==> src/rtl/pipe_ctrl_unit.sv <==
// pipe_ctrl_unit: pipelined control unit. Decodes one instruction per cycle
// from IF/ID into a control bundle and carries it through EX, MEM and WB.
// Inserts a bubble on load-use hazards, discards the decode-stage
// instruction on a taken branch, flags illegal opcodes (sticky) and keeps
// a saturating count of stall cycles.
//
// Build option: define CTRL_HAZARD_EN to enable load-use detection, the
// decode stall and the stall counter. Without it in_ready is always 1 and
// stall_cnt reads 0.

module pipe_ctrl_unit #(
    parameter int unsigned OPW = 4,
    parameter int unsigned RW  = 3,
    parameter int unsigned CW  = 16
) (
    input  logic           clk,
    input  logic           rst_n,
    // IF/ID handshake
    input  logic           in_valid,
    output logic           in_ready,
    input  logic [OPW-1:0] in_op,
    input  logic [RW-1:0]  in_rd,
    input  logic [RW-1:0]  in_rs1,
    input  logic [RW-1:0]  in_rs2,
    // branch resolution from EX
    input  logic           br_taken,
    // EX bundle
    output logic           ex_valid,
    output logic           ex_alu_src,
    output logic           ex_mreg,
    output logic [1:0]     ex_alu_op,
    // MEM bundle
    output logic           mem_valid,
    output logic           mem_mr,
    output logic           mem_mw,
    // WB bundle
    output logic           wb_valid,
    output logic           wb_en_rw,
    output logic           wb_memtoreg,
    output logic [RW-1:0]  wb_rd,
    // status
    output logic           illegal,
    input  logic           illegal_clr,
    output logic [CW-1:0]  stall_cnt
);

    localparam logic [3:0] OP_ADD   = 4'b0000;
    localparam logic [3:0] OP_SUB   = 4'b0001;
    localparam logic [3:0] OP_OR    = 4'b0011;
    localparam logic [3:0] OP_SW    = 4'b0111;
    localparam logic [3:0] OP_NANDI = 4'b1111;
    localparam logic [3:0] OP_LW    = 4'b1101;
    localparam logic [3:0] OP_BR    = 4'b1100;

    // decode results for the instruction sitting in IF/ID
    logic       op_hi_nz;
    logic       dec_legal;
    logic [1:0] dec_alu_op;
    logic       dec_alu_src;
    logic       dec_mreg;
    logic       dec_en_rw;
    logic       dec_memtoreg;
    logic       dec_mr;
    logic       dec_mw;
    logic       dec_is_lw;
    logic       dec_use_rs2;

    // handshake / hazard
    logic       hazard;
    logic       ready;
    logic       take;
    logic       load_ex;

    // EX stage register
    logic          ex_valid_q,    ex_valid_d;
    logic [1:0]    ex_alu_op_q,   ex_alu_op_d;
    logic          ex_alu_src_q,  ex_alu_src_d;
    logic          ex_mreg_q,     ex_mreg_d;
    logic          ex_en_rw_q,    ex_en_rw_d;
    logic          ex_memtoreg_q, ex_memtoreg_d;
    logic          ex_mr_q,       ex_mr_d;
    logic          ex_mw_q,       ex_mw_d;
    logic          ex_is_lw_q,    ex_is_lw_d;
    logic [RW-1:0] ex_rd_q,       ex_rd_d;

    // MEM stage register
    logic          mem_valid_q,    mem_valid_d;
    logic          mem_mr_q,       mem_mr_d;
    logic          mem_mw_q,       mem_mw_d;
    logic          mem_en_rw_q,    mem_en_rw_d;
    logic          mem_memtoreg_q, mem_memtoreg_d;
    logic [RW-1:0] mem_rd_q,       mem_rd_d;

    // WB stage register
    logic          wb_valid_q,    wb_valid_d;
    logic          wb_en_rw_q,    wb_en_rw_d;
    logic          wb_memtoreg_q, wb_memtoreg_d;
    logic [RW-1:0] wb_rd_q,       wb_rd_d;

    // sticky illegal flag
    logic illegal_q, illegal_d;

    // opcode bits above the decoded nibble must be zero
    if (OPW > 4) begin : g_op_hi
        assign op_hi_nz = |in_op[OPW-1:4];
    end else begin : g_op_no_hi
        assign op_hi_nz = 1'b0;
    end

    // opcode decode: every control not listed for an opcode stays 0
    always_comb begin
        dec_legal    = 1'b1;
        dec_alu_op   = 2'b00;
        dec_alu_src  = 1'b0;
        dec_mreg     = 1'b0;
        dec_en_rw    = 1'b0;
        dec_memtoreg = 1'b0;
        dec_mr       = 1'b0;
        dec_mw       = 1'b0;
        dec_is_lw    = 1'b0;
        dec_use_rs2  = 1'b0;
        case (in_op[3:0])
            OP_ADD: begin
                dec_alu_op   = 2'b00;
                dec_mreg     = 1'b1;
                dec_en_rw    = 1'b1;
                dec_memtoreg = 1'b1;
                dec_use_rs2  = 1'b1;
            end
            OP_SUB: begin
                dec_alu_op   = 2'b01;
                dec_mreg     = 1'b1;
                dec_en_rw    = 1'b1;
                dec_memtoreg = 1'b1;
                dec_use_rs2  = 1'b1;
            end
            OP_OR: begin
                dec_alu_op   = 2'b10;
                dec_mreg     = 1'b1;
                dec_en_rw    = 1'b1;
                dec_memtoreg = 1'b1;
                dec_use_rs2  = 1'b1;
            end
            OP_SW: begin
                dec_alu_src  = 1'b1;
                dec_memtoreg = 1'b1;
                dec_mw       = 1'b1;
                dec_use_rs2  = 1'b1;
            end
            OP_NANDI: begin
                dec_alu_op   = 2'b11;
                dec_alu_src  = 1'b1;
                dec_en_rw    = 1'b1;
                dec_memtoreg = 1'b1;
            end
            OP_LW: begin
                dec_alu_src  = 1'b1;
                dec_en_rw    = 1'b1;
                dec_mr       = 1'b1;
                dec_is_lw    = 1'b1;
            end
            OP_BR: begin
                dec_alu_src  = 1'b1;
                dec_mr       = 1'b1;
            end
            default: begin
                dec_legal    = 1'b0;
            end
        endcase
        if (op_hi_nz) begin
            dec_legal = 1'b0;
        end
    end

`ifdef CTRL_HAZARD_EN
    // load-use hazard: LW in EX writes a register the decode instruction reads
    always_comb begin
        hazard = 1'b0;
        if (in_valid && dec_legal && ex_valid_q && ex_is_lw_q) begin
            hazard = (ex_rd_q == in_rs1) || (dec_use_rs2 && (ex_rd_q == in_rs2));
        end
    end
`else
    // software schedules LW consumers, so decode never stalls
    logic unused_hazard_inputs;
    assign unused_hazard_inputs = ^{in_rs1, in_rs2, dec_use_rs2, ex_is_lw_q};
    assign hazard = 1'b0;
`endif

    // a taken branch always drains IF/ID, so it overrides a stall
    assign ready    = br_taken || !hazard;
    assign in_ready = ready;
    assign take     = in_valid && ready && !br_taken;
    assign load_ex  = take && dec_legal;

    // next-state for the EX/MEM/WB registers and the illegal flag
    always_comb begin
        ex_valid_d    = load_ex;
        ex_alu_op_d   = load_ex ? dec_alu_op   : 2'b00;
        ex_alu_src_d  = load_ex && dec_alu_src;
        ex_mreg_d     = load_ex && dec_mreg;
        ex_en_rw_d    = load_ex && dec_en_rw;
        ex_memtoreg_d = load_ex && dec_memtoreg;
        ex_mr_d       = load_ex && dec_mr;
        ex_mw_d       = load_ex && dec_mw;
        ex_is_lw_d    = load_ex && dec_is_lw;
        ex_rd_d       = load_ex ? in_rd : RW'(0);

        mem_valid_d    = ex_valid_q;
        mem_mr_d       = ex_mr_q;
        mem_mw_d       = ex_mw_q;
        mem_en_rw_d    = ex_en_rw_q;
        mem_memtoreg_d = ex_memtoreg_q;
        mem_rd_d       = ex_rd_q;

        wb_valid_d    = mem_valid_q;
        wb_en_rw_d    = mem_en_rw_q;
        wb_memtoreg_d = mem_memtoreg_q;
        wb_rd_d       = mem_rd_q;

        illegal_d = illegal_q;
        if (illegal_clr) begin
            illegal_d = 1'b0;
        end else if (take && !dec_legal) begin
            illegal_d = 1'b1;
        end
    end

    // EX stage register
    always_ff @(posedge clk or negedge rst_n) begin
        if (!rst_n) begin
            ex_valid_q    <= 1'b0;
            ex_alu_op_q   <= 2'b00;
            ex_alu_src_q  <= 1'b0;
            ex_mreg_q     <= 1'b0;
            ex_en_rw_q    <= 1'b0;
            ex_memtoreg_q <= 1'b0;
            ex_mr_q       <= 1'b0;
            ex_mw_q       <= 1'b0;
            ex_is_lw_q    <= 1'b0;
            ex_rd_q       <= RW'(0);
        end else begin
            ex_valid_q    <= ex_valid_d;
            ex_alu_op_q   <= ex_alu_op_d;
            ex_alu_src_q  <= ex_alu_src_d;
            ex_mreg_q     <= ex_mreg_d;
            ex_en_rw_q    <= ex_en_rw_d;
            ex_memtoreg_q <= ex_memtoreg_d;
            ex_mr_q       <= ex_mr_d;
            ex_mw_q       <= ex_mw_d;
            ex_is_lw_q    <= ex_is_lw_d;
            ex_rd_q       <= ex_rd_d;
        end
    end

    // MEM and WB stage registers shift unconditionally
    always_ff @(posedge clk or negedge rst_n) begin
        if (!rst_n) begin
            mem_valid_q    <= 1'b0;
            mem_mr_q       <= 1'b0;
            mem_mw_q       <= 1'b0;
            mem_en_rw_q    <= 1'b0;
            mem_memtoreg_q <= 1'b0;
            mem_rd_q       <= RW'(0);
            wb_valid_q     <= 1'b0;
            wb_en_rw_q     <= 1'b0;
            wb_memtoreg_q  <= 1'b0;
            wb_rd_q        <= RW'(0);
        end else begin
            mem_valid_q    <= mem_valid_d;
            mem_mr_q       <= mem_mr_d;
            mem_mw_q       <= mem_mw_d;
            mem_en_rw_q    <= mem_en_rw_d;
            mem_memtoreg_q <= mem_memtoreg_d;
            mem_rd_q       <= mem_rd_d;
            wb_valid_q     <= wb_valid_d;
            wb_en_rw_q     <= wb_en_rw_d;
            wb_memtoreg_q  <= wb_memtoreg_d;
            wb_rd_q        <= wb_rd_d;
        end
    end

    // sticky illegal-opcode flag
    always_ff @(posedge clk or negedge rst_n) begin
        if (!rst_n) begin
            illegal_q <= 1'b0;
        end else begin
            illegal_q <= illegal_d;
        end
    end

`ifdef CTRL_HAZARD_EN
    logic [CW-1:0] stall_cnt_q, stall_cnt_d;

    // count cycles where a hazard actually held decode (not flushed)
    always_comb begin
        stall_cnt_d = stall_cnt_q;
        if (hazard && !br_taken && (stall_cnt_q != '1)) begin
            stall_cnt_d = stall_cnt_q + CW'(1);
        end
    end

    // saturating stall counter
    always_ff @(posedge clk or negedge rst_n) begin
        if (!rst_n) begin
            stall_cnt_q <= CW'(0);
        end else begin
            stall_cnt_q <= stall_cnt_d;
        end
    end

    assign stall_cnt = stall_cnt_q;
`else
    assign stall_cnt = CW'(0);
`endif

    assign ex_valid    = ex_valid_q;
    assign ex_alu_src  = ex_alu_src_q;
    assign ex_mreg     = ex_mreg_q;
    assign ex_alu_op   = ex_alu_op_q;
    assign mem_valid   = mem_valid_q;
    assign mem_mr      = mem_mr_q;
    assign mem_mw      = mem_mw_q;
    assign wb_valid    = wb_valid_q;
    assign wb_en_rw    = wb_en_rw_q;
    assign wb_memtoreg = wb_memtoreg_q;
    assign wb_rd       = wb_rd_q;
    assign illegal     = illegal_q;

endmodule

==> config.mk <==
export PLATFORM = asap7
export DESIGN_NAME = pipe_ctrl_unit
export DESIGN_NICKNAME = d
export VERILOG_FILES = /design/src/rtl/pipe_ctrl_unit.sv
export SDC_FILE = /design/constraint.sdc
export NUM_CORES = 1
export LEC_CHECK = 0
export BUFFER_PORTS_ARGS = -buffer_cell BUFx2_ASAP7_75t_R
export CAP_MARGIN = 20
export CORE_ASPECT_RATIO = 2
export CORE_MARGIN = 1
export CORE_UTILIZATION = 30
export CORNER = TC
export DETAILED_ROUTE_END_ITERATION = 6
export GPL_TIMING_DRIVEN = 1
export PLACE_DENSITY_LB_ADDON = 0.15
export RECOVER_POWER = 25
export SETUP_SLACK_MARGIN = 40.0
export SLEW_MARGIN = 20
export SYNTH_ARGS = -nofsm -noshare
export SYNTH_HDL_FRONTEND = slang
export SYNTH_SLANG_ARGS = --single-unit
export TNS_END_PERCENT = 5
==> constraint.sdc <==
# times in ps, capacitances in fF
create_clock -name clk -period 230 [get_ports clk]
set_input_delay 23 -clock clk [delete_from_list [all_inputs] [get_ports clk]]
set_output_delay 23 -clock clk [all_outputs]
set_load 1 [all_outputs]
==> results of run 1 <==
-- flip-flops by register name, indices dropped and copies added (netlist names), 2 cells and up --
name,flops
ex_rd_q,3
mem_rd_q,3
wb_rd,3
ex_alu_op,2
-- cell usage in the layout (no fill, tap or decap), drive strengths merged --
cell and n:
BUF 46, INV 35, TIEHI 28, DFFASRHQN 27, TIELO 16, AND2 6
AO21 4, AND3 4, OR3 3, OA211 2, AND4 2, AOI22 1
XNOR2 1, NAND2 1, AOI21 1
-- metrics by stage --
stage                     setup slack [ps]  instance area [um2]  hold WS (ps)
after global routing                  40.9                 21.7          1.46
after CTS                             47.9                 21.7         0.292
after floorplan                       67.5                 17.8          1.84
after detailed placement              55.0                 20.2          34.2
after global placement                55.9                 20.2          34.2
final                                 50.6                 21.7          1.84
-- worst paths after layout --
path | start | depth (start not counted) | to | slack [ps]
setup / recovery | illegal | 2 | illegal | 51
hold / removal | br_taken | 5 | ex_mreg | 2
setup reg to reg | illegal | 2 | illegal | 114
hold reg to reg | mem_en_rw_q | 1 | wb_en_rw | 42
max in group asynchronous | rst_n | 3 | mem_memtoreg_q | 188
min in group asynchronous | rst_n | 3 | wb_rd[0] | 11
-- final cells by class --
type / instances / area [um2] / share of cell area
multi-input combinational: 25 / 2.45 / 0.113
inverter: 34 / 1.53 / 0.0704
tie: 44 / 1.92 / 0.0885
clock inverter: 1 / 0.0875 / 0.00402
timing repair buffer: 43 / 3.13 / 0.144
sequential: 27 / 10.2 / 0.471
tap: 74 / 2.16 / 0.0993
clock buffer: 3 / 0.219 / 0.0101
-- power by group --
group	total (uW)	switching, uW	internal, uW
clock	57.2	41.4	15.8
sequential	87.7	1.35	86.4
combinational	30.9	17.9	13.0
-- per-layer routing --
layer  vias up  routed length (um)  part of all wire  global-route usage
M7           -                   0                 0                   0
M6           0                   0                 0                   0
M5           0                  17             0.077              0.0238
M4          18                  32              0.14              0.0206
M3          52                 112              0.50              0.0696
M2         480                  59              0.27              0.0492
M1         383                   -                 -                   -
-- critical path, cell delays in order (launching register included) --
cell and delay [ps]:
DFFASRHQNx1 73, INVx1 13, BUFx2 20
-- logic make-up after synthesis --
family,Yosys count
buffers and inverters,55
DFF,27
and+or+nand+nor,16
xor gates and xnor gates,1
AOI/OAI and AO/OA,8
other,2
==> flow_summary.toml, run 1 <==
[timing]
min_period_ps = 179
fin_skew_ps = 5.16
tns_ps = 0
setup_violations = 0
clock.fmax_mhz = 5580
relSlewSlack = 0.647
hold_violations = 0
drv_slew = 0
fin_crit_sh = 0.780
worst_pin_slew_ps = 113
grt_setup_unrepaired = "false"

[clocking]
insertion_delay_ps = 51
clockRootBuffer = "BUFx2"
cts_setup_buffers = 0
cts_buffer_depth = 2
htree_levels = 1
ctsHoldBuffers = 17
cts_made_buffers = 3
clock_sinks = 27
cts_tree = "done"
cts_resized = 0
clkSlewWorstSetupHoldPaths_ps = 44

[power]
power_density_nw_per_um2 = 8080
max-vdd-ir-drop_mv = 3.92
p_leak_uw = 0.0118
finalPower_uw = 176

[outcome]
status = "completed"

[grt]
grt_overflow = 0
grt_pass1_vias = 949
grt_start_max_net_pins = 28
track_usage = 0.0332
grt_pass1_wl_um = 371

[die]
dieArea_um2 = 88.3
rows = 37
fp.dieH_um = 12.3
core_area_um2 = 51.2
boundaryPins = 50
die_w_um = 7.16
initial_core_util = 0.312

[synthesis]
yosysWarnings = 1
synth_common_cells = "INVx1, DFFASRHQNx1, BUFx2"
synthXorXnorAreaFrac = 0.0100
synth_top_area_share = 0.640
seq_area_frac_synth = 0.640
synth_comb_area_leader = "buffers and inverters"
synth.distinct_cells = 19
avgSynthCellArea_um2 = 0.147
yosys.area_share.simple = 0.0902
synth-main-ff-cell = "DFFASRHQNx1"
async_flop_share = 1.00
synth_cells = 109
synth-compound-area-share = 0.0529
synth-seq-cells = 27
synthTopCellsByArea = "DFFASRHQNx1, INVx1, BUFx2, AND2x2, AO21x1"
netlist_area_um2 = 16.0
synth_most_common_cell = "INVx1"
synthAdderAreaFrac = 0
synth_top_area_cell = "DFFASRHQNx1"

[layout]
nFillCells = 316
nets = 196
diodes = 0
synthToLayoutAreaGrowth_pct = 35.9
layout.cells.non_filler = 251
drive_gt1_frac = 0.328
fin_util = 0.424

[drt]
avgViaCountPerCell = 3.72
dr.first_iter.drc_count = 12
antenna_left = 0
vias = 933
drc = 0
wl_um = 222
wl_per_cell_um = 0.884
drtPass1Iterations = 2

[worst_hold_path]
hold_path.class = "input pin to flip-flop"

[placement]
routabilityCongestion = 0.490
dpl.hpwl_um = 183
placed_cells = 230
io_buffers = 26

[critical_path]
worstSetupPathType = "flip-flop to output port"
end_kind = "output port"
cp-start-kind = "flip-flop"
required_ps = 207
cp.arrival_ps = 156
critPathMaxFanout = 2

[job]
drv_cap = 0
Power figures use the tool's default switching activity.
==> run 2: changes to the inputs <==
==> constraint.sdc (replaced) <==
# times in ps, capacitances in fF
create_clock -name clk -period 175 [get_ports clk]
set_input_delay 17.5 -clock clk [delete_from_list [all_inputs] [get_ports clk]]
set_output_delay 17.5 -clock clk [all_outputs]
set_load 1 [all_outputs]
==> run 2 against run 1 <==
  * First-iteration DRC count rose to 2.8 times the previous value
  * Highest routed layer unchanged
  * Design area rose by 2.5%
  * Clock skew fell by 3.6 ps
  * Hold slack barely moved
  * Sequential cell count did not move
  * Combinational power rose by 44%
  * Utilization rose by 1.1 points
==> flow_summary.toml, run 2 (synthesis gave the netlist of run 1 again) <==
[critical_path]
reg2reg_to = "illegal"
end_kind = "output port"
cp-start-kind = "flip-flop"
reg2regPathDepth = 2
rr_startpoint = "illegal"
cp.arrival_ps = 151
reg2reg_slack_ps = 60
worstSetupPathType = "flip-flop to output port"
critPathMaxFanout = 2
required_ps = 158

[drt]
dr_wl_m3_um = 138
drc = 0
drtPass1Iterations = 2
antenna_left = 0
dr.first_iter.drc_count = 34
wl_per_cell_um = 0.929
wirelength_m2_um = 52
avgViaCountPerCell = 3.79
wl_um = 237
vias = 966
m4_length_um = 31

[timing]
grt_setup_unrepaired = "true"
clock.fmax_mhz = 5940
worst_pin_slew_ps = 118
fin_skew_ps = 1.60
fin_crit_sh = 0.961
hold_slack_ps = 1.81
drv_slew = 0
relSlewSlack = 0.630
min_period_ps = 168
hold_violations = 0
setup_violations = 0
tns_ps = 0

[layout]
nets = 200
diodes = 0
drive_gt1_frac = 0.343
layout.cells.non_filler = 255
fin_area_um2 = 22.3
synthToLayoutAreaGrowth_pct = 39.4
final_cell_mix = "INVx1, BUFx2, TIEHIx1"

[die]
dieArea_um2 = 88.3
rows = 37
initial_core_util = 0.312
core_area_um2 = 51.2
die_w_um = 7.16
fp.dieH_um = 12.3
boundaryPins = 50

[placement]
place_area_um2 = 20.3
routabilityCongestion = 0.493
io_buffers = 26
dpl.hpwl_um = 198
placed_cells = 231

[clocking]
cts_tree = "done"
clock_sinks = 27
insertion_delay_ps = 50
clkSlewWorstSetupHoldPaths_ps = 41
cts_buffer_depth = 2
clockRootBuffer = "BUFx2"
cts_made_buffers = 3
htree_levels = 1

[grt]
track_usage = 0.0362
grt_start_max_net_pins = 28
grt_pass1_wl_um = 397
grt_overflow = 0
grt_pass1_vias = 1037

[worst_hold_path]
hold_depth = 5
hold_path.class = "input pin to flip-flop"
hold_end = "illegal"
min_from = "br_taken"

[power]
finalPower_uw = 233
max-vdd-ir-drop_mv = 4.89
p_leak_uw = 0.0131
power_density_nw_per_um2 = 10400

[job]
drv_cap = 0

[outcome]
status = "completed"
run 2: worst max path at each step:
stage / startpoint / end / slack [ps] / cells after the start
2_1_floorplan: in_op[2] / ex_alu_op[0] / 26 / 6
3_3_place_gp: br_taken / ex_alu_op[0] / 12 / 5
3_5_place_dp: br_taken / ex_alu_src / 11 / 5
4_1_cts: illegal / illegal / 6 / 2
5_1_grt: illegal / illegal / -1 / 2
6_report: illegal / illegal / 7 / 2
run 2: timing repair:
item,CTS,global route
endpoints found under the setup margin,15,15
hold buffers,17,1
resized for setup,2,13
setup buffers,2,0
endpoints found under the hold margin,38,1
run 2: report_power, final:
| group | leakage, uW | internal (uW) | switching, uW |
|---|---|---|---|
| Sequential | 0.00394 | 114 | 1.73 |
| Combinational | 0.00891 | 20.0 | 24.3 |
| Clock | 0.000273 | 23.4 | 49.8 |
run 2: critical path: stages (launching register included):
cell	delay, ps
DFFASRHQNx1	69
INVx1	13
BUFx3	18
run 2: metal layers:
metal / vias to the layer above / part of all wire / GRT usage
M3: 51 / 0.58 / 0.0870
M4: 22 / 0.13 / 0.0230
M1: 391 / - / -
M7: - / 0 / 0
M2: 502 / 0.22 / 0.0431
M5: 0 / 0.063 / 0.0219
M6: 0 / 0 / 0
run 2: final cells by class:
type                    instances  area (um2)
clock buffers                   4       0.292
fillers                       316        29.0
inverters                      34        1.55
multi-input cells              25        2.45
flip-flops and latches         27        10.2
well taps                      74        2.16
tie cells                      44        1.92
repair buffers                 47        3.69
run 2: metrics by stage:
stage           util  setup slack (ps)
3_3_place_gp   0.396              12.0
2_1_floorplan      -              26.2
4_1_cts        0.430              5.78
3_5_place_dp   0.396              11.0
6_report       0.435              6.77
5_1_grt        0.435             -1.14
